The PDK used here is ASAP7 with modified .lib files: the timing, capacitance and power values were changed, while the .lef, .gds and wire RC files are unchanged. All results below are for the modified .lib, and differ from what the original PDK gives.

### src/rtl/mdu.sv
// Iterative multiply/divide unit with HI/LO registers: shift-add multiply and
// restoring divide, one bit per cycle, sign fix-up in a single final cycle.
`timescale 1ns/1ps
module mdu #(
    parameter int unsigned W = 32
) (
    input  logic         clk,
    input  logic         reset,
    input  logic         start,
    input  logic [2:0]   op,
    input  logic [W-1:0] a,
    input  logic [W-1:0] b,
    input  logic         clr,
    output logic         busy,
    output logic         done,
    output logic [W-1:0] hi,
    output logic [W-1:0] lo
);

    localparam int unsigned CW = $clog2(W + 1);

    typedef enum logic [1:0] {S_IDLE, S_RUN, S_FIX} state_e;
    typedef enum logic [2:0] {
        OP_MULT  = 3'b000,
        OP_MULTU = 3'b001,
        OP_DIV   = 3'b010,
        OP_DIVU  = 3'b011,
        OP_MTHI  = 3'b100,
        OP_MTLO  = 3'b101
    } op_e;

    state_e          r_state;
    logic [CW-1:0]   r_cnt;
    logic            r_div;
    logic            r_bzero;
    logic            r_neg_lo;
    logic            r_neg_hi;
    logic [W-1:0]    r_a;
    logic [W-1:0]    r_m;
    logic [2*W-1:0]  r_acc;
    logic            r_busy;
    logic            r_done;
    logic [W-1:0]    r_hi;
    logic [W-1:0]    r_lo;

    logic            w_signed;
    logic            w_is_div;
    logic            w_is_arith;
    logic            w_a_neg;
    logic            w_b_neg;
    logic [W-1:0]    w_a_mag;
    logic [W-1:0]    w_b_mag;
    logic [W:0]      w_madd;
    logic [W:0]      w_shift;
    logic [W:0]      w_dsub;
    logic            w_ge;
    logic [W-1:0]    w_drem;
    logic [2*W-1:0]  w_mul_next;
    logic [2*W-1:0]  w_div_next;
    logic [2*W-1:0]  w_prod;
    logic [W-1:0]    w_quo;
    logic [W-1:0]    w_rem;

    assign w_signed   = (op == OP_MULT) || (op == OP_DIV);
    assign w_is_div   = (op == OP_DIV)  || (op == OP_DIVU);
    assign w_is_arith = (op == OP_MULT) || (op == OP_MULTU) || w_is_div;
    assign w_a_neg    = w_signed & a[W-1];
    assign w_b_neg    = w_signed & b[W-1];
    assign w_a_mag    = w_a_neg ? -a : a;
    assign w_b_mag    = w_b_neg ? -b : b;

    // r_acc holds {partial product, multiplier} or {remainder, dividend/quotient}
    assign w_madd     = {1'b0, r_acc[2*W-1:W]} + ({(W+1){r_acc[0]}} & {1'b0, r_m});
    assign w_mul_next = {w_madd, r_acc[W-1:1]};
    assign w_shift    = {r_acc[2*W-1:W], r_acc[W-1]};
    assign w_dsub     = w_shift - {1'b0, r_m};
    assign w_ge       = (w_shift >= {1'b0, r_m});
    assign w_drem     = w_ge ? w_dsub[W-1:0] : w_shift[W-1:0];
    assign w_div_next = {w_drem, r_acc[W-2:0], w_ge};

    assign w_prod     = r_neg_lo ? -r_acc : r_acc;
    assign w_quo      = r_neg_lo ? -r_acc[W-1:0] : r_acc[W-1:0];
    assign w_rem      = r_neg_hi ? -r_acc[2*W-1:W] : r_acc[2*W-1:W];

    always_ff @(posedge clk or posedge reset) begin
        if (reset) begin
            r_state  <= S_IDLE;
            r_cnt    <= '0;
            r_div    <= 1'b0;
            r_bzero  <= 1'b0;
            r_neg_lo <= 1'b0;
            r_neg_hi <= 1'b0;
            r_a      <= '0;
            r_m      <= '0;
            r_acc    <= '0;
            r_busy   <= 1'b0;
            r_done   <= 1'b0;
            r_hi     <= '0;
            r_lo     <= '0;
        end else begin
            r_done <= 1'b0;
            case (r_state)
                S_IDLE: begin
                    if (start && !clr) begin
                        if (w_is_arith) begin
                            r_div    <= w_is_div;
                            r_a      <= a;
                            r_m      <= w_b_mag;
                            r_acc    <= {{W{1'b0}}, w_a_mag};
                            r_bzero  <= (b == '0);
                            r_neg_lo <= w_a_neg ^ w_b_neg;
                            r_neg_hi <= w_a_neg;
                            r_cnt    <= CW'(W);
                            r_busy   <= 1'b1;
                            r_state  <= S_RUN;
                        end else if (op == OP_MTHI) begin
                            r_hi <= a;
                        end else if (op == OP_MTLO) begin
                            r_lo <= a;
                        end
                    end
                end
                S_RUN: begin
                    if (clr) begin
                        r_cnt   <= '0;
                        r_busy  <= 1'b0;
                        r_state <= S_IDLE;
                    end else begin
                        r_acc <= r_div ? w_div_next : w_mul_next;
                        r_cnt <= r_cnt - 1'b1;
                        if (r_cnt == CW'(1)) begin
                            r_state <= S_FIX;
                        end
                    end
                end
                S_FIX: begin
                    if (!clr) begin
                        if (!r_div) begin
                            r_hi <= w_prod[2*W-1:W];
                            r_lo <= w_prod[W-1:0];
                        end else if (r_bzero) begin
                            r_hi <= r_a;
                            r_lo <= '1;
                        end else begin
                            r_hi <= w_rem;
                            r_lo <= w_quo;
                        end
                        r_done <= 1'b1;
                    end
                    r_busy  <= 1'b0;
                    r_state <= S_IDLE;
                end
                default: begin
                    r_busy  <= 1'b0;
                    r_state <= S_IDLE;
                end
            endcase
        end
    end

    assign busy = r_busy;
    assign done = r_done;
    assign hi   = r_hi;
    assign lo   = r_lo;

endmodule

### config.mk
export PLATFORM = asap7
export DESIGN_NAME = mdu
export DESIGN_NICKNAME = d
export VERILOG_FILES = /design/src/rtl/mdu.sv
export SDC_FILE = /design/constraint.sdc
export NUM_CORES = 1
export LEC_CHECK = 0
export ABC_AREA = 0
export ABC_CLOCK_PERIOD_IN_PS = 370
export BC_NLDM_LIB_FILES = /design/modified/asap7sc7p5t_AO_RVT_FF_nldm_211120.lib /design/modified/asap7sc7p5t_INVBUF_RVT_FF_nldm_220122.lib /design/modified/asap7sc7p5t_OA_RVT_FF_nldm_211120.lib /design/modified/asap7sc7p5t_SIMPLE_RVT_FF_nldm_211120.lib /design/modified/asap7sc7p5t_SEQ_RVT_FF_nldm_220123.lib
export BUFFER_PORTS_ARGS = -buffer_cell BUFx2_ASAP7_75t_R
export CAP_MARGIN = 20
export CORE_AREA = 1.2 1.2 46.2 24
export CORNER = BC
export CTS_CLUSTER_DIAMETER = 20
export CTS_CLUSTER_SIZE = 30
export DETAILED_ROUTE_END_ITERATION = 16
export DIE_AREA = 0 0 47.4 25.2
export SLEW_MARGIN = 20
export SYNTH_ARGS = -nofsm -noshare
export SYNTH_HDL_FRONTEND = slang
export SYNTH_SLANG_ARGS = --single-unit
### constraint.sdc
# times in ps, capacitances in fF
create_clock -name clk -period 370 [get_ports clk]
set_input_delay 18.5 -clock clk [delete_from_list [all_inputs] [get_ports clk]]
set_output_delay 18.5 -clock clk [all_outputs]
set_load 2 [all_outputs]
### asap7_excerpts/config.mk
# Some lines of asap7/config.mk
# A value set with ?= is a default, which the design's own settings replace.
export DONT_USE_CELLS          = *x1p*_ASAP7* *xp*_ASAP7*
export DONT_USE_CELLS          += SDF* ICG*
export IO_PLACER_H             ?= M4
export IO_PLACER_V             ?= M5
export MIN_ROUTING_LAYER       ?= M2
export MIN_CLK_ROUTING_LAYER   ?= M4
export MAX_ROUTING_LAYER       ?= M7
### asap7_excerpts/tech.lef
# Some lines of asap7/lef/asap7_tech_1x_201209.lef
LAYER M2
  TYPE ROUTING ;
  DIRECTION HORIZONTAL ;
  WIDTH 0.018 ;
  PITCH 0.045 0.036 ;
END M2
LAYER M3
  TYPE ROUTING ;
  DIRECTION VERTICAL ;
  PITCH 0.036 ;
  WIDTH 0.018 ;
END M3
LAYER M4
  TYPE ROUTING ;
  DIRECTION HORIZONTAL ;
  PITCH 0.048 ;
  WIDTH 0.024 ;
END M4
LAYER M5
  TYPE ROUTING ;
  DIRECTION VERTICAL ;
  PITCH 0.048 ;
  WIDTH 0.024 ;
END M5
LAYER M6
  TYPE ROUTING ;
  DIRECTION HORIZONTAL ;
  PITCH 0.064 ;
  WIDTH 0.032 ;
END M6
LAYER M7
  TYPE ROUTING ;
  DIRECTION VERTICAL ;
  PITCH 0.064 ;
  WIDTH 0.032 ;
  TYPE ROUTING ;
  DIRECTION VERTICAL ;
END M7
# Some lines of asap7/lef/asap7sc7p5t_28_R_1x_220121a.lef
SITE asap7sc7p5t
  CLASS CORE ;
  SIZE 0.054 BY 0.270 ;
END asap7sc7p5t
### asap7_excerpts/setRC.tcl
# Some lines of asap7/setRC.tcl
# kohm/um and fF/um, for estimates until the routed wires are extracted.
set_layer_rc -layer M2 -resistance 4.62311E-02 -capacitance 1.84542E-01
set_layer_rc -layer M3 -resistance 3.63251E-02 -capacitance 1.53955E-01
set_layer_rc -layer M4 -resistance 2.03083E-02 -capacitance 1.89434E-01
set_layer_rc -layer M5 -resistance 1.93005E-02 -capacitance 1.71593E-01
set_layer_rc -layer M6 -resistance 1.18619E-02 -capacitance 1.76146E-01
set_layer_rc -layer M7 -resistance 1.25311E-02 -capacitance 1.47030E-01
set_wire_rc -signal -resistance 3.23151E-02 -capacitance 1.73323E-01
set_wire_rc -clock -resistance 5.13971E-02 -capacitance 1.44549E-01
### asap7_excerpts/modified/cells.lib
/* modified .lib: these are not the original PDK's values */
/* Excerpt of the modified library that the flow read. It holds, for a selection of cell families,
   the type with the most total area after synthesis of the first run. Some cells of the worst setup
   path after synthesis of the first run are included. Delay tables are given for some arcs of that
   path, cut to the rows and columns near its slews and loads. Of an arc's conditions, only those
   that set its delay on the path are kept. The other tables are samples, cut to their first index
   points. Units and nominal conditions, the same in each file, are given once. Everything else is
   left out. */
/* /design/modified/asap7sc7p5t_AO_RVT_FF_nldm_211120.lib (modified) */
library (asap7sc7p5t_AO_RVT_FF_nldm_211120) {
  delay_model : table_lookup;
  capacitive_load_unit (1,ff);
  leakage_power_unit : "1pW";
  time_unit : "1ps";
  voltage_unit : "1V";
  nom_voltage : 0.77;
  lu_table_template (delay_template_7x7_x1) {
    variable_1 : input_net_transition;
    variable_2 : total_output_net_capacitance;
  }
  power_lut_template (power_template_7x7_x1) {
    variable_1 : input_transition_time;
    variable_2 : total_output_net_capacitance;
  }
  cell (AO21x1_ASAP7_75t_R) {
    area : 0.08748;
    leakage_power () {
      value : 60.6912;
    }
    pin (Y) {
      direction : output;
      function : "(A1 * A2) + (B)";
      internal_power () {
        related_pin : "B";
        when : "(!A1 * !A2)";
        rise_power (power_template_7x7_x1) {
          index_1 ("5, 10, 20");
          index_2 ("0.72, 1.44");
          values ( \
            "0.0946679, 0.0991215", \
            "0.0901223, 0.093787", \
            "0.0874608, 0.0907828" \
          );
        }
      }
    }
    pin (A1) {
      direction : input;
      capacitance : 0.601408;
    }
    pin (A2) {
      direction : input;
      capacitance : 0.615148;
    }
    pin (B) {
      direction : input;
      capacitance : 0.615429;
    }
  }
  cell (AO32x1_ASAP7_75t_R) {
    area : 0.11664;
    pin (Y) {
      direction : output;
      function : "(A1 * A2 * A3) + (B1 * B2)";
      timing () {
        related_pin : "B2";
        timing_sense : positive_unate;
        timing_type : combinational;
        when : "(A1 * A2 * !A3 * B1)";
        cell_rise (delay_template_7x7_x1) {
          index_1 ("5, 10, 20");
          index_2 ("0.72, 1.44, 2.88");
          values ( \
            "9.66152, 11.2719, 13.9663", \
            "10.1991, 11.8077, 14.5001", \
            "11.2227, 12.8354, 15.5299" \
          );
        }
      }
    }
    pin (A1) {
      direction : input;
      capacitance : 0.539255;
    }
    pin (A2) {
      direction : input;
      capacitance : 0.455645;
    }
    pin (A3) {
      direction : input;
      capacitance : 0.501925;
    }
    pin (B1) {
      direction : input;
      capacitance : 0.471332;
    }
    pin (B2) {
      direction : input;
      capacitance : 0.429796;
    }
  }
}
/* /design/modified/asap7sc7p5t_INVBUF_RVT_FF_nldm_220122.lib (modified) */
library (asap7sc7p5t_INVBUF_RVT_FF_nldm_211120) {
  lu_table_template (delay_template_7x7_x1) {
    variable_1 : input_net_transition;
    variable_2 : total_output_net_capacitance;
  }
  cell (BUFx2_ASAP7_75t_R) {
    area : 0.0729;
    leakage_power () {
      value : 99.1556;
    }
    pin (Y) {
      direction : output;
      function : "A";
    }
    pin (A) {
      direction : input;
      capacitance : 0.519338;
    }
  }
  cell (BUFx6f_ASAP7_75t_R) {
    area : 0.1458;
    pin (Y) {
      direction : output;
      function : "A";
      timing () {
        related_pin : "A";
        timing_sense : positive_unate;
        timing_type : combinational;
        cell_rise (delay_template_7x7_x1) {
          index_1 ("10, 20");
          index_2 ("5.76, 11.52, 23.04");
          values ( \
            "11.1229, 13.3651, 17.5177", \
            "13.0901, 15.342, 19.5198" \
          );
        }
      }
    }
    pin (A) {
      direction : input;
      capacitance : 1.19984;
    }
  }
  cell (INVx1_ASAP7_75t_R) {
    area : 0.04374;
    leakage_power () {
      value : 30.6592;
    }
    pin (Y) {
      direction : output;
      function : "!A";
      timing () {
        related_pin : "A";
        timing_sense : negative_unate;
        timing_type : combinational;
        cell_rise (delay_template_7x7_x1) {
          index_1 ("5, 10");
          index_2 ("0.72, 1.44, 2.88");
          values ( \
            "2.98587, 4.12121, 6.34439", \
            "3.83558, 5.088, 7.30116" \
          );
        }
      }
    }
    pin (A) {
      direction : input;
      capacitance : 0.868319;
    }
  }
}
/* /design/modified/asap7sc7p5t_OA_RVT_FF_nldm_211120.lib (modified) */
library (asap7sc7p5t_OA_RVT_FF_nldm_211120) {
  lu_table_template (delay_template_7x7_x1) {
    variable_1 : input_net_transition;
    variable_2 : total_output_net_capacitance;
  }
  cell (OA21x2_ASAP7_75t_R) {
    area : 0.10206;
    leakage_power () {
      value : 140.888;
    }
    pin (Y) {
      direction : output;
      function : "(A1 * B) + (A2 * B)";
      timing () {
        related_pin : "A1";
        timing_sense : positive_unate;
        timing_type : combinational;
        cell_rise (delay_template_7x7_x1) {
          index_1 ("5, 10");
          index_2 ("1.44, 2.88, 5.76");
          values ( \
            "13.7287, 15.95, 19.7548", \
            "15.0115, 17.2333, 21.0352" \
          );
        }
      }
    }
    pin (A1) {
      direction : input;
      capacitance : 0.568888;
    }
    pin (A2) {
      direction : input;
      capacitance : 0.596611;
    }
    pin (B) {
      direction : input;
      capacitance : 0.585415;
    }
  }
}
/* /design/modified/asap7sc7p5t_SIMPLE_RVT_FF_nldm_211120.lib (modified) */
library (asap7sc7p5t_SIMPLE_RVT_FF_nldm_250407) {
  lu_table_template (delay_template_7x7) {
    variable_1 : input_net_transition;
    variable_2 : total_output_net_capacitance;
  }
  power_lut_template (power_template_7x7) {
    variable_1 : input_transition_time;
    variable_2 : total_output_net_capacitance;
  }
  cell (AND2x2_ASAP7_75t_R) {
    area : 0.08748;
    cell_leakage_power : 60.3171;
    leakage_power () {
      value : 60.3171;
    }
    pin (Y) {
      direction : output;
      function : "(A * B)";
      timing () {
        related_pin : "A";
        timing_sense : positive_unate;
        timing_type : combinational;
        cell_rise (delay_template_7x7) {
          index_1 ("5, 10, 20");
          index_2 ("1.44, 2.88");
          values ( \
            "14.5132, 16.9983", \
            "15.4819, 17.9646", \
            "17.2108, 19.7066" \
          );
        }
      }
    }
    pin (A) {
      direction : input;
      capacitance : 0.661667;
    }
    pin (B) {
      direction : input;
      capacitance : 0.675103;
    }
  }
  cell (FAx1_ASAP7_75t_R) {
    area : 0.20412;
    pin (CON) {
      direction : output;
      function : "(!A * !B) + (!A * !CI) + (!B * !CI)";
      timing () {
        related_pin : "CI";
        timing_sense : negative_unate;
        timing_type : combinational;
        when : "(A * !B)";
        cell_fall (delay_template_7x7) {
          index_1 ("5, 10");
          index_2 ("2.88, 5.76, 11.52");
          values ( \
            "11.5877, 18.4066, 31.9796", \
            "12.4584, 19.2916, 32.8749" \
          );
        }
      }
    }
    pin (SN) {
      direction : output;
      function : "(A * B * !CI) + (A * !B * CI) + (!A * B * CI) + (!A * !B * !CI)";
    }
    pin (A) {
      direction : input;
      capacitance : 2.3702;
    }
    pin (B) {
      direction : input;
      capacitance : 2.6007;
    }
    pin (CI) {
      direction : input;
      capacitance : 1.9155;
    }
  }
  cell (MAJx2_ASAP7_75t_R) {
    area : 0.13122;
    cell_leakage_power : 119.145;
    leakage_power () {
      value : 119.145;
    }
    pin (Y) {
      direction : output;
      function : "(A * B) + (A * C) + (B * C)";
    }
    pin (A) {
      direction : input;
      capacitance : 0.765703;
    }
    pin (B) {
      direction : input;
      capacitance : 1.45081;
    }
    pin (C) {
      direction : input;
      capacitance : 1.24939;
    }
  }
  cell (NAND2x1_ASAP7_75t_R) {
    area : 0.08748;
    cell_leakage_power : 43.0835;
    leakage_power () {
      value : 43.0835;
    }
    pin (Y) {
      direction : output;
      function : "(!A) + (!B)";
      timing () {
        related_pin : "A";
        timing_sense : negative_unate;
        timing_type : combinational;
        cell_rise (delay_template_7x7) {
          index_1 ("5, 10, 20");
          index_2 ("0.72, 1.44, 2.88");
          values ( \
            "7.28964, 9.17177, 12.8303", \
            "8.83034, 10.7237, 14.4072", \
            "11.5566, 13.8094, 17.6382" \
          );
        }
      }
    }
    pin (A) {
      direction : input;
      capacitance : 1.11135;
    }
    pin (B) {
      direction : input;
      capacitance : 1.11297;
    }
  }
  cell (NOR2x1_ASAP7_75t_R) {
    area : 0.08748;
    cell_leakage_power : 44.9554;
    leakage_power () {
      value : 44.9554;
    }
    pin (Y) {
      direction : output;
      function : "(!A * !B)";
      timing () {
        related_pin : "A";
        timing_sense : negative_unate;
        timing_type : combinational;
        cell_rise (delay_template_7x7) {
          index_1 ("5, 10");
          index_2 ("0.72, 1.44, 2.88");
          values ( \
            "6.86443, 8.7756, 12.5136", \
            "8.09743, 10.0696, 13.8263" \
          );
        }
      }
    }
    pin (A) {
      direction : input;
      capacitance : 1.08944;
    }
    pin (B) {
      direction : input;
      capacitance : 1.10419;
    }
  }
  cell (OR2x2_ASAP7_75t_R) {
    area : 0.08748;
    pin (Y) {
      direction : output;
      function : "(A) + (B)";
      timing () {
        related_pin : "A";
        timing_sense : positive_unate;
        timing_type : combinational;
        cell_rise (delay_template_7x7) {
          index_1 ("10, 20, 40");
          index_2 ("1.44, 2.88");
          values ( \
            "10.7742, 12.3716", \
            "12.7744, 14.3718", \
            "15.6728, 17.3019" \
          );
        }
      }
    }
    pin (A) {
      direction : input;
      capacitance : 0.562637;
    }
    pin (B) {
      direction : input;
      capacitance : 0.560601;
    }
  }
  cell (OR3x1_ASAP7_75t_R) {
    area : 0.08748;
    cell_leakage_power : 75.719;
    leakage_power () {
      value : 75.719;
    }
    pin (Y) {
      direction : output;
      function : "(A) + (B) + (C)";
    }
    pin (A) {
      direction : input;
      capacitance : 0.640621;
    }
    pin (B) {
      direction : input;
      capacitance : 0.600923;
    }
    pin (C) {
      direction : input;
      capacitance : 0.633343;
    }
  }
  cell (TIEHIx1_ASAP7_75t_R) {
    area : 0.04374;
    cell_leakage_power : 0.518908;
    leakage_power () {
      value : 0.518908;
    }
    pin (H) {
      direction : output;
      function : "1";
    }
  }
  cell (XNOR2x2_ASAP7_75t_R) {
    area : 0.16038;
    cell_leakage_power : 111.143;
    leakage_power () {
      value : 111.143;
    }
    pin (Y) {
      direction : output;
      function : "(A * B) + (!A * !B)";
      timing () {
        related_pin : "B";
        timing_sense : non_unate;
        timing_type : combinational;
        cell_rise (delay_template_7x7) {
          index_1 ("5, 10");
          index_2 ("1.44, 2.88");
          values ( \
            "15.8187, 17.5917", \
            "16.9634, 18.731" \
          );
        }
      }
      internal_power () {
        related_pin : "B";
        rise_power (power_template_7x7) {
          index_1 ("5, 10, 20");
          index_2 ("1.44, 2.88, 5.76");
          values ( \
            "1.34532, 1.36655, 1.38457", \
            "1.33247, 1.35243, 1.37155", \
            "1.32468, 1.34504, 1.36434" \
          );
        }
      }
    }
    pin (A) {
      direction : input;
      capacitance : 1.03895;
    }
    pin (B) {
      direction : input;
      capacitance : 0.973766;
    }
  }
}
/* /design/modified/asap7sc7p5t_SEQ_RVT_FF_nldm_220123.lib (modified) */
library (asap7sc7p5t_SEQ_RVT_FF_nldm_220123) {
  lu_table_template (delay_template_7x7) {
    variable_1 : input_net_transition;
    variable_2 : total_output_net_capacitance;
  }
  power_lut_template (passive_power_template_7x1) {
    variable_1 : input_transition_time;
  }
  cell (DFFASRHQNx1_ASAP7_75t_R) {
    area : 0.37908;
    leakage_power () {
      value : 171.604;
    }
    pin (QN) {
      direction : output;
      function : "IQN";
      timing () {
        related_pin : "CLK";
        timing_sense : non_unate;
        timing_type : rising_edge;
        cell_rise (delay_template_7x7) {
          index_1 ("5, 10");
          index_2 ("0.72, 1.44");
          values ( \
            "39.1605, 42.9043", \
            "40.7665, 44.5211" \
          );
        }
      }
    }
    pin (CLK) {
      direction : input;
      capacitance : 0.543404;
      internal_power () {
        when : "(!D * !RESETN * !SETN * !QN)";
        rise_power (passive_power_template_7x1) {
          index_1 ("5, 10, 20");
          values ( \
            "0.311085, 0.306584, 0.302224" \
          );
        }
      }
    }
    pin (D) {
      direction : input;
      capacitance : 0.673303;
    }
    pin (RESETN) {
      direction : input;
      capacitance : 0.867142;
    }
    pin (SETN) {
      direction : input;
      capacitance : 1.25762;
    }
    ff (IQN,IQNN) {
      clear : "!SETN";
      clocked_on : "CLK";
      next_state : "!D";
      preset : "!RESETN";
    }
  }
}
Results with the modified .lib:
# ---- The excerpt's cells in the synthesized netlist of the first run
# cell_type n total_area_um2
set synth_cells_by_type {}
lappend synth_cells_by_type {DFFASRHQNx1 206 78.090}
lappend synth_cells_by_type {XNOR2x2 232 37.208}
lappend synth_cells_by_type {AO21x1 293 25.632}
lappend synth_cells_by_type {OA21x2 180 18.371}
lappend synth_cells_by_type {BUFx2 212 15.455}
lappend synth_cells_by_type {AND2x2 144 12.597}
lappend synth_cells_by_type {NAND2x1 140 12.247}
lappend synth_cells_by_type {OR3x1 118 10.323}
lappend synth_cells_by_type {NOR2x1 108 9.448}
lappend synth_cells_by_type {INVx1 186 8.136}
lappend synth_cells_by_type {MAJx2 40 5.249}
lappend synth_cells_by_type {OR2x2 45 3.937}
lappend synth_cells_by_type {AO32x1 20 2.333}
lappend synth_cells_by_type {FAx1 2 0.408}
lappend synth_cells_by_type {BUFx6f 1 0.146}
lappend synth_cells_by_type {TIEHIx1 1 0.044}
lappend synth_cells_by_type {{other types (29)} 505 62.607}
lappend synth_cells_by_type {{all cells} 2433 302.229}

# ---- Cell delays on the worst setup path before layout of the first run
# No wires, ideal clock.
dict set report synth_path_start {
  kind {flip-flop to flip-flop}
  launch_clk_at_ps 0.0
}
# cell_type arc edges input_transition_ps load_fF arc_delay_ps out_arrival_ps
set synth_arcs {}
lappend synth_arcs {DFFASRHQNx1 {CLK to QN} {rise to rise} 0.0 1.20 40.0 40.0}
lappend synth_arcs {BUFx6f {A to Y} {rise to rise} 17.8 9.47 14.1 54.1}
lappend synth_arcs {BUFx2 {A to Y} {rise to rise} 10.1 6.33 16.6 70.8}
lappend synth_arcs {BUFx2 {A to Y} {rise to rise} 16.7 7.38 19.1 89.8}
lappend synth_arcs {BUFx2 {A to Y} {rise to rise} 19.1 6.85 19.0 108.9}
lappend synth_arcs {BUFx2 {A to Y} {rise to rise} 18.0 7.12 19.1 127.9}
lappend synth_arcs {BUFx2 {A to Y} {rise to rise} 18.5 8.15 20.3 148.2}
lappend synth_arcs {OR2x2 {A to Y} {rise to rise} 20.9 1.91 13.4 161.6}
lappend synth_arcs {FAx1 {CI to CON} {rise to fall} 6.4 3.34 12.9 174.5}
lappend synth_arcs {OA21x2 {A2 to Y} {fall to fall} 26.2 0.40 18.2 192.8}
lappend synth_arcs {OA211x2 {B to Y} {fall to fall} 5.2 1.66 22.7 215.5}
lappend synth_arcs {OA21x2 {A1 to Y} {fall to fall} 10.3 2.39 17.2 232.6}
lappend synth_arcs {AOI21x1 {A1 to Y} {fall to rise} 9.1 1.59 6.0 238.6}
lappend synth_arcs {OA222x2 {B1 to Y} {rise to rise} 8.8 1.63 22.7 261.3}
lappend synth_arcs {OA21x2 {A2 to Y} {rise to rise} 10.3 2.18 15.6 276.9}
lappend synth_arcs {OA21x2 {A1 to Y} {rise to rise} 9.5 0.97 14.2 291.1}
lappend synth_arcs {XNOR2x2 {B to Y} {rise to rise} 6.4 0.43 14.9 306.0}
lappend synth_arcs {AO32x1 {B2 to Y} {rise to rise} 4.7 0.61 9.4 315.4}
lappend synth_arcs {AO21x1 {B to Y} {rise to rise} 5.5 0.67 6.0 321.4}
dict set report synth_path_end {
  arrival_ps 321.4
  required_ps 354.7
  setup_slack_ps 33.3
}

Results with the modified .lib:
==> results.txt, run 1 <==
The number of DRC markers in iteration 0 is 578, and the routed via count divided by cell count is 8.33. The level count of the clock H-tree was 1. After clock tree synthesis, the clock-pin slew on the worst setup and hold paths is 19 ps.

The power density over cell area works out to 24000 nW/µm². In the synthesized netlist the async set-or-reset flop fraction comes to 100%. The worst path needs 342 ps of the cycle, external delays included. Summing every instance area after synthesis gives 302 µm². The first detailed-routing pass ran for 4 iterations. At the pin with the least slew margin, the transition time is 236 ps. The die width was 47.4 µm. The run finished with clean final reports.

For this run, the share of the core covered by cells in the final layout is 33.2%. Setup repair after global routing left no endpoint under its margin. The logs give 206 for the number of sinks handled by clock tree synthesis and 137 for the count of boundary I/O pins.

The worst setup path is of the reg -> reg kind. The worst setup path is launched from a flip-flop. For the required time at the worst-slack endpoint, the log shows 398 ps. The cell type contributing the most total cell area after synthesis was DFFASRHQNx1. After detailed routing, the total wire length is 9.01 mm.

The cell count after synthesis is 2433, and the residual overflow from global routing is 0. Of the synthesized area, sequential elements account for 25.8%. Among all cell types in the netlist, the one instantiated most often is AO21x1. Among all flip-flop cells after synthesis, the most frequent one is DFFASRHQNx1.

After routing, the total negative slack on setup checks comes to 0 ps. Max-cap violations in this run came to 0. The post-synthesis register bit count is 206, and the worst clock skew is 9.97 ps. The die is 25.2 µm tall. For the max-slew violation count, the log shows 0. The initialized floorplan defines 83 standard-cell rows.

Sorting the synthesized cells by how often they occur yields AO21x1, XNOR2x2, BUFx2. For the highest attainable clock frequency, the log shows 2930 MHz. The die covers 1190 µm². The count of buffers added on input and output ports is 136.

In this run the standard cell core region covers 1010 µm². At the end of routability-driven placement, the weighted congestion stood at 0.596. After synthesis, the mean cell area works out to 0.124 µm². The worst slew margin relative to its limit was 26.2%.

The number of antenna diodes in the final layout is 0. The largest buffer count on any clock path is 3, and the reported leakage power is 0.182 µW. Setup violations remaining at the end of the flow were counted as 0. The run gives 50 ps as the clock insertion delay at the later pin of the skew report. The class of the tightest hold or removal check was in -> reg. The number of endpoints with negative hold slack in the final report is 0, and the largest vdd supply drop is 7410 µV. The first global-routing pass estimated 13.0 mm of wire. After detailed routing, the average wire length per cell comes to 3.00 µm. For the count of nets left with antenna violations after detail routing, the log shows 0.

The pin count of the biggest net entering global routing was 90; the initial standard-cell utilization of the core was 30.0%. The synthesized design devotes to its leading area cell type 25.8% of total area. In the routed design, unresolved DRC markers number 0.

Summed over all nets, the half-perimeter wirelength after detailed placement is 6.61 mm. The tools report the count of synthesis-stage warnings from yosys as 1. The distinct cell type count of the synthesized netlist was 45; the global-route usage over all layers was 8.63%.

The tools report the number of nets in the final layout as 2869. Of the available clock period, the critical path in the final layout requires 92.4%. Data arrives at the worst endpoint at 369 ps. TritonCTS built the clock tree. The number of clock buffers added by TritonCTS is 10. The element type at the critical path end is a flip-flop. The post-route netlist has 42.8% of its cells at a drive strength greater than 1. The number of global-route vias before repair was 21300; the area growth from synthesis to layout was 10.7%. The largest driver fanout on the critical path works out to 72.

The cell sitting at the root of the clock tree is a BUFx16f. Sorting the synthesized cells by area gives the leading types as DFFASRHQNx1, XNOR2x2, AO21x1. The via count is 25000.
## critical path, stage by stage, from the launching register on
cell and delay (ps):
DFFASRHQNx1 49, BUFx3 21, BUFx6f 21, NOR2x1 27
XNOR2x2 23, AND2x2 19, AOI22x1 6, OA22x2 17
OA22x2 17, OAI21x1 7, XOR2x2 21, AO32x1 10
OR2x2 9
## cells in the final DEF (no fill, tap or decap), types with 27 or more instances in the layout
| cell type | count |
|---|---|
| AO21x1 | 293 |
| BUFx2 | 271 |
| XNOR2x2 | 232 |
| DFFASRHQNx1 | 206 |
| TIEHIx1 | 206 |
| INVx1 | 185 |
| OA21x2 | 180 |
| AND2x2 | 144 |
| NAND2x1 | 140 |
| OR3x1 | 118 |
| NOR2x1 | 108 |
| AND3x1 | 91 |
| OA211x2 | 82 |
| BUFx3 | 80 |
| XOR2x2 | 48 |
| OR2x2 | 45 |
| MAJx2 | 40 |
| AND4x1 | 39 |
| OAI21x1 | 38 |
| OR4x1 | 31 |
| AOI21x1 | 30 |
| OA22x2 | 27 |
## layout make-up
type / count / area (µm²)
Inverter: 186 / 8.16
Tap cell: 208 / 6.07
Sequential cell: 206 / 78.1
Timing Repair Buffer: 360 / 28.2
Clock buffer: 12 / 4.78
Tie cell: 206 / 9.01
Fill cell: 4822 / 672
Multi-Input combinational cell: 1826 / 200
## cells by family after synthesis
logic type,share of synthesized area [%]
simple gates,22.4
buf+inv,7.88
flops,25.8
fa+ha+maj,1.87
xor+xnor,15.1
compound gates,26.9
other cells,0.0145
## worst paths after layout
| check | startpoint | to | slack (ps) | cells after the start |
|---|---|---|---|---|
| min reg2reg | busy | busy | 38 | 1 |
| max | r_acc[0] | r_acc[61] | 28 | 12 |
| max in group asynchronous | reset | r_acc[52] | 282 | 6 |
| min | a[20] | lo[20] | 2 | 4 |
| max reg2reg | r_acc[0] | r_acc[61] | 28 | 12 |
| min in group asynchronous | reset | r_state[1] | 3 | 6 |
## per-layer routing
metal  track usage [%]  vias up  routed length [µm]
M1                   -     8921                   -
M2                20.8    14300                3450
M3                18.3     1648                4500
M4                1.27      196                 830
M5                1.34        0                 224
M6                   0        0                   0
M7                   0        -                   0
## where the power goes
group	switching, µW	total (µW)	leakage, µW	internal [µW]
clock network	310	633	0.00565	323
logic	2910	5660	0.155	2750
registers	441	1740	0.0217	1300
## per-stage QoR
step / instance area, µm² / hold WS [ps] / total power, µW / std cells / setup slack (ps)
2_1_floorplan: 311 / 15.5 / 6570 / 2638 / 33.3
3_3_place_gp: 320 / 21.5 / 7300 / 2856 / 52.6
3_5_place_dp: 320 / 21.5 / 7320 / 2856 / 50.0
4_1_cts: 333 / 0.0198 / 7990 / 2988 / 47.6
5_1_grt: 335 / 0.0940 / 8300 / 3004 / 27.9
6_report: 335 / 2.00 / 8030 / 3004 / 28.2
## registers in the layout, indices dropped and copies added, names as in the netlist
name and count:
r_acc 64, r_m 32, r_neg_hi 1, r_a 32, r_div 1, done 1
r_neg_lo 1, hi 32, busy 1, r_bzero 1, lo 32, r_cnt 6
r_state 2
## timing repair
item,CTS,global route
setup buffers,0,0
endpoints found under the hold margin,195,15
hold buffers,120,15
resized for setup,0,0
No activity file was read; power rests on OpenSTA's default activity.
==> inputs of run 2 (changes only) <==
- CORE_AREA: 1.2 1.2 46.2 24 -> 1 1 46 23.8
- DIE_AREA: 0 0 47.4 25.2 -> 0 0 47 24.8
Results with the modified .lib:
==> run 2 against run 1 <==
Net effect:
- global-route usage increased by 1.0 points
- fmax grew 3.1%
- cell count increased by 1.4%
- worst hold slack better by 0.38 ps
- critical endpoint is now r_acc[36]
- largest power group unchanged
==> results.txt, run 2 (synthesis results as in run 1) <==
Pin slew with the least headroom to its limit: 193 ps (-43.6 ps). The class of the tightest hold or removal check is in -> reg. The worst slew margin relative to its limit was 39.8% (+14 points); the number of nets in the final layout was 2909 (+1.4%). The number of gates given a new drive strength after cts came out at 0 (unchanged). Number of setup buffers added after CTS: 0 (unchanged).

The number of endpoints with negative hold slack in the final report was 0 (unchanged). Largest driver fanout on the critical path: 31 (-57%). The routed via count divided by cell count is 8.53 (+2.4%). The reported leakage power was 0.185 µW (+1.5%). The wire length of the first global-routing pass is 13.7 mm (+4.9%). The tools report the clock insertion delay at the later pin of the skew report as 48 ps (-2 ps).

The proportion of layout cells with a drive suffix above 1 is 43.7% (+0.81 points), and the critical path depth in cells is 11 (-1). Setup repair after global routing left no endpoint under its margin. Die width: 47 µm (-0.84%). In the layout the commonest cells are BUFx2, AO21x1, XNOR2x2, DFFASRHQNx1, TIEHIx1. The post-route worst setup slack is 38.3 ps (+10.2 ps), and the share of the clock period used by the worst path after layout is 89.6% (-2.7 points). The count of nets left with antenna violations after detail routing came out at 0 (unchanged).

The logs give 401 ps (+3 ps) for the required time at the worst-slack endpoint and 3047 (+1.4%) for the non-filler instance count after layout. TritonCTS built the clock tree. The power density over cell area came out at 24200 nW/µm² (+0.98%). Commonest non-fill, non-tap cell in the layout: BUFx2.

The flow ran to the end, and the final reports show no timing, DRC or antenna violations. The kind of critical path is reg -> reg. The run gives 2873 (+0.60%) as the cell total after placement. The global-route usage over all layers is 9.63% (+1.0 points). The tools report the number of sinks handled by clock tree synthesis as 206 (unchanged). The largest vdd supply drop was 6800 µV (-8.2%). The total die area was 1170 µm² (-2.4%).

The startpoint identified for the worst register-to-register timing path is r_m[5]. The antenna diode count is 0 (unchanged), and the total clock buffers created by CTS is 10 (unchanged). The tools report the routed wire length as 9.70 mm (+7.8%). For the number of global-route vias before repair, the log shows 21100 (-1.2%).

The final-layout setup total negative slack is 0 ps (unchanged). For the max-slew violation count, the log shows 0 (unchanged). For the max-capacitance violation count, the log shows 0 (unchanged).

The launching element type of the critical path was a flip-flop. The critical path starts at r_m[5]. The level count of the clock H-tree is 1 (unchanged). The average routed wire per standard cell works out to 3.18 µm (+6.2%). Among cell families on the critical path, the largest total delay comes from simple AND/OR/NAND/NOR gates.

The run gives 4870 (+1.0%) as the number of fill cells. The count of boundary I/O pins is 137 (unchanged). For the placeable core region, the log shows 1020 µm² (+1.2%). Ranked by flip-flop count, first place goes to r_acc.

The count of buffers from port buffering is 136 (unchanged). The residual overflow from global routing was 0 (unchanged); the buffer and inverter count on the worst path was 0 (-2). The root buffer cell chosen for the clock tree is BUFx16f. The highest attainable clock frequency is 3010 MHz (+3.1%), and the number of DRC markers in iteration 0 is 770 (+33%).

The flop-to-flop setup slack was 38 ps (+10 ps); the number of cells traversed by the worst register-to-register path was 11 (-1). The number of DRC violations after detailed routing is 0 (unchanged), and the number of setup violations in the final report is 0 (unchanged). STA classifies the critical path endpoint as a flip-flop.

The final critical delay including setup and external delays was 332 ps (-10.2 ps); the detailed placer's ending HPWL was 7.38 mm (+12%). The worst stage delay on the critical path came out at 70 ps (+21 ps). Relative to the synthesized area, the layout overhead comes to 11.8%.

Traced cell by cell, the critical path runs through XNOR2x2 > AND2x2 > AND3x1 > AND5x1 > AND4x1 > AO221x1 > AO21x1 > OR2x2 > AND2x2 > XNOR2x2 > AO222x2. For the count of TritonRoute iterations in the first routing pass, the log shows 6 (+2). On the critical path, the stage with the largest delay is an instance of DFFASRHQNx1. For the final RePlAce weighted congestion, the log shows 0.615 (+3.2%).

Pin count of the biggest net entering global routing: 83 (-7.8%). The capturing element of the worst setup path is r_acc[36]. Largest buffer count on any clock path: 3 (unchanged).

The clock transition at the register clock pins on the worst setup and hold paths after CTS was 23 ps (+4 ps); the via count was 26000 (+3.9%). The initial standard-cell utilization of the core is 29.7% (-0.36 points). The worst clock skew was 7.29 ps (-2.68 ps); the worst slack at placement was 46.3 ps (-3.73 ps). The data arrival time of the critical path was 363 ps (-7 ps).

The capturing point of the worst reg2reg path is r_acc[36]. Y dimension of the die: 24.8 µm (-1.6%). The flip-flop count of the largest register after layout is 64 (unchanged). The run gives 84 (+1.2%) as the row count.
## run 2: changes by cell type in the layout (fill, tap and decap cells not counted), sizes merged
cell  change
BUF      +40
## run 2: layout make-up
type	count	area, µm²	area share, %
multi-input combinational	1826	200	59.3
clock buffer	12	4.78	1.42
sequential	206	78.1	23.1
tap	211	6.15	1.82
tie	206	9.01	2.67
timing repair buffer	400	31.3	9.28
inverter	186	8.16	2.42
## run 2: how the worst min path moves through the flow
stage          cells past startpoint   from  slack [ps]       to
2_1_floorplan                      1   a[8]          16   r_a[8]
3_3_place_gp                       2  reset          26   lo[26]
3_5_place_dp                       2  reset          27   lo[26]
4_1_cts                            4  a[29]         0.3  r_a[29]
5_1_grt                            4  a[21]           1  r_a[21]
6_report                           4  a[21]           2  r_a[21]
## run 2: worst reg2reg max path, delay by kind of cell (launching register included)
kind / cells / stage delay, ps
AO/OA/AOI/OAI: 3 / 38
flip-flops: 1 / 70
AND/OR/NAND/NOR: 6 / 165
XOR/XNOR: 2 / 44
## run 2: where the power goes
| part | internal (µW) | switching (µW) | total, µW |
|---|---|---|---|
| clock network | 323 | 321 | 644 |
| logic | 2780 | 3050 | 5830 |
| registers | 1300 | 420 | 1720 |
## run 2: what timing repair did
action,4_1_cts,5_1_grt
hold buffers,162,0
endpoints found under the hold margin,183,0
endpoints found under the setup margin,0,0
## run 2: layer usage
metal	wire length (µm)	GRT usage (%)	part of all wire [%]
M2	4240	27.4	44
M3	3620	14.6	37
M4	1640	4.52	17
M5	196	1.20	2.0
M6	3	0	0.031
M7	0	0	0
## run 2: metrics by stage
step	utilization (%)	hold slack (ps)	total power, µW	area [µm²]
2_1_floorplan	-	15.5	6570	311
3_3_place_gp	31.5	26.1	7420	321
3_5_place_dp	31.5	27.3	7420	321
4_1_cts	33.2	0.293	8120	338
5_1_grt	33.2	1.46	8430	338
6_report	33.2	2.39	8190	338
==> inputs of run 3 (changes only) <==
- ABC_AREA: 0 -> 1
- CORE_AREA: 1 1 46 23.8 -> 1 1 48.8 25.2
- DIE_AREA: 0 0 47 24.8 -> 0 0 49.8 26.2
Results with the modified .lib:
==> run 3 against run 2 <==
Net effect:
- the flow now finishes with violations (hold timing)
- clock power is 0.6% higher
- non-clock buffer count is 32 lower
- final area is 11% higher
- flip-flop and latch count stayed put
- fmax is 6.1% higher
- global-route usage is 1.1 points higher
- sequential share of layout area is 2.3 points lower
- die area is 12% higher
- highest routed layer unchanged
==> results.txt, run 3 <==
The number of nets in the final layout was 3537 (+22%); the area of all sequential standard cells was 78.1 µm² (unchanged). For the final RePlAce weighted congestion, the log shows 0.679 (+10%). The clock insertion delay at the later pin of the skew report was 50 ps (+2 ps); the area of combinational cells with multiple inputs was 223 µm² (+11%). The worst hold margin was -0.0831 ps (-2.47 ps); the largest driver fanout on the critical path was 16 (-48%). For the number of global-route vias before repair, the log shows 24400 (+16%). The row count is 89 (+6.0%).

The checks that failed: hold timing. The highest attainable clock frequency is 3200 MHz (+6.1%), and the distinct cell type count of the synthesized netlist is 41 (-8.9%). The flip-flop count of the largest register after layout is 64 (unchanged). Max-capacitance violation count: 0 (unchanged).

The final-layout setup total negative slack was 0 ps (unchanged). The routed wire length was 12.0 mm (+24%); the number of DRC markers in iteration 0 was 644 (-16%). M3 usage in global routing: 14.6% (about the same).

The buffer and inverter count on the worst path is 1 (+1). The number of setup violations in the final report came out at 0 (unchanged). For the wire length of the first global-routing pass, the log shows 16.6 mm (+22%). Sorting the synthesized cells by area gives the leading types as DFFASRHQNx1, AOI21x1, NOR2x1. The clock transition at the register clock pins on the worst setup and hold paths after CTS is 20 ps (-2 ps). The master cell of the clock root buffer is BUFx16f. The register with the most flip-flops is r_acc. Largest buffer count on any clock path: 3 (unchanged).

The cell count after synthesis came out at 3065 (+26%). The pin count of the biggest net entering global routing was 76 (-8.4%). The count of synthesis-stage warnings from yosys is 1 (unchanged), and the level count of the clock H-tree is 1 (unchanged). The share of the clock period used by the worst path after layout works out to 84.5% (-5.2 points). Launching element type of the critical path: a flip-flop. The signal on the critical path passes through XOR2x2 > NOR2x1 > NAND2x1 > NOR3x1 > AOI21x1 > OAI21x1 > BUFx3 > NAND2x1 > AOI21x1 > OAI21x1. The post-route worst setup slack came out at 57.4 ps (+19.1 ps). The worst clock skew is 7.37 ps (+0.0811 ps). The number of fill cells came out at 5566 (+14%).

M4 global-route usage: 9.24% (+4.7 points). The largest vdd supply drop came out at 6110 µV (-10%). The portion of synthesized cell area occupied by the leading cell type was 22.9% (-2.9 points). The logs give 343 ps (-19 ps) for the data arrival time of the critical path and 0 (unchanged) for the antenna diode count. Worst stage delay on the critical path: 65 ps (-5 ps). The core occupancy in the finished layout came out at 32.7% (-0.41 points). INVx1 is the most common cell in the netlist. The class of the tightest hold or removal check was in -> reg.

The dominant register cell in the synthesized netlist is DFFASRHQNx1. The flow ran to the end, but the final reports show violations. Count of TritonRoute iterations in the first routing pass: 4 (-2). The tools report the total clock buffers created by CTS as 10 (unchanged). The logs give 0.195 µW (+5.8%) for the reported leakage power and 22.9% (-2.9 points) for the sequential element share of the synthesized area.

The logs give 341 µm² (+13%) for the cell area after technology mapping and 0 (unchanged) for the number of DRC violations after detailed routing. Setup repair after global routing left no endpoint under its margin. Count of boundary I/O pins: 137 (unchanged). The run gives 0 (unchanged) as the residual overflow from global routing. The pin slew with the least headroom to its limit came out at 266 ps (+73.7 ps). The via count was 30000 (+16%). The number of endpoints with negative hold slack in the final report was 1 (+1); the number of setup buffers added after CTS was 0 (unchanged). The biggest area contributor in the post-synthesis netlist is DFFASRHQNx1. The count of nets left with antenna violations after detail routing was 0 (unchanged); the number of gates given a new drive strength after cts was 0 (unchanged).

The run gives 206 (unchanged) as the number of sinks handled by clock tree synthesis. The count of buffers from port buffering is 136 (unchanged). The die width was 49.8 µm (+6.0%); the y dimension of the die was 26.2 µm (+5.6%). The placeable core region is 1150 µm² (+13%), and the initial standard-cell utilization of the core is 29.7% (about the same).

The worst slew margin relative to its limit is 16.8% (-23 points), and the proportion of layout cells with a drive suffix above 1 is 26.4% (-17 points). Relative to the synthesized area, the layout overhead comes to 10.3%. Max-slew violation count: 0 (unchanged). After synthesis, the most frequently instantiated cells are INVx1, NOR2x1, AOI21x1. The average routed wire per standard cell came out at 3.26 µm (+2.5%).

Leaving out fill and tap cells, the most frequent cell in the layout is INVx1. The logs give 1300 µm² (+12%) for the total die area and 28.9% (+1.5 points) for the M2 usage. The cell class contributing the biggest share of worst-path delay was simple AND/OR/NAND/NOR gates. The power density over cell area is 20400 nW/µm² (-16%), and the final critical delay including setup and external delays is 313 ps (-19.1 ps). The setup path with the least slack is of type reg -> reg. In the layout the commonest cells are INVx1, NOR2x1, AOI21x1, AO21x1, BUFx2.

The run gives 401 ps (about the same) as the required time at the worst-slack endpoint. The routed via count divided by cell count came out at 8.15 (-4.5%). In this run the most used layer during global routing was M2. The detailed placer's ending HPWL was 9.77 mm (+32%); the global-route usage over all layers was 10.7% (+1.1 points).

The share of synthesized registers carrying an async set or reset was 100% (unchanged); the synthesized area per cell was 0.111 µm² (-11%). TritonCTS built the clock tree. The slowest stage of the critical path belongs to the cell DFFASRHQNx1.

The worst slack at placement is 74.3 ps (+28.1 ps), and the post-synthesis register bit count is 206 (unchanged). The worst setup path is captured at a flip-flop.
==> run 3: metal layers <==
layer  up-vias  routed length (µm)
M7           -                   0
M6           0                  88
M5          30                 111
M4         187                2850
M3        2842                4000
M2       16500                4990
M1       10500                   -
==> run 3: worst min-delay path, stage by stage <==
cell     delay (ps)
BUFx2             8
BUFx2            10
XNOR2x2          19
AOI21x1           5
==> run 3: timing repair <==
item	CTS	global route
hold buffers	156	0
hold endpoints to repair	185	0
setup endpoints to repair	0	0
==> run 3: stage by stage <==
stage / area [µm²] / power [µW] / hold slack, ps / instances
after global routing: 376 / 7860 / 1.07 / 3687
after global placement: 359 / 6830 / 26.6 / 3517
final: 376 / 7670 / -0.0831 / 3687
after CTS: 375 / 7530 / 0.0882 / 3686
after floorplan: 349 / 5960 / 15.4 / 3270
after detailed placement: 359 / 6840 / 26.5 / 3518
==> run 3: power breakdown <==
group	switching, µW	internal [µW]
Clock	324	323
Sequential	353	1120
Combinational	3640	1900
Total	4320	3350
==> run 3: logic make-up (layout without fill, tap and decap cells) <==
group | Yosys count | in the layout | synth area share [%]
buffers and inverters | 760 | 954 | 11.7
AOI/OAI and AO/OA | 1029 | 1029 | 32.8
xor gates and xnor gates | 170 | 170 | 8.01
adders and majority gates | 23 | 23 | 0.929
and+or+nand+nor | 876 | 876 | 23.6
DFF | 206 | 206 | 22.9
other | 1 | 206 | 0.0128
==> run 3: area by class of cell <==
type	count	share of cell area (%)
clock buffers	12	1.27
multi-input cells	2098	59.3
inverters	574	6.71
tie cells	206	2.40
repair buffers	368	7.76
well taps	223	1.73
flip-flops and latches	206	20.8
==> run 3: path summary, 6_finish.rpt <==
kind,startpoint,endpoint,slack (ps),cells past startpoint
worst max-delay path,r_acc[58],r_acc[61],57,10
worst min-delay path,b[25],r_m[25],-0.08,4
worst max register to register,r_acc[58],r_acc[61],57,10
worst min register to register,lo[14],lo[14],38,1
max in group asynchronous,reset,lo[28],269,7
min in group asynchronous,reset,lo[8],5,6
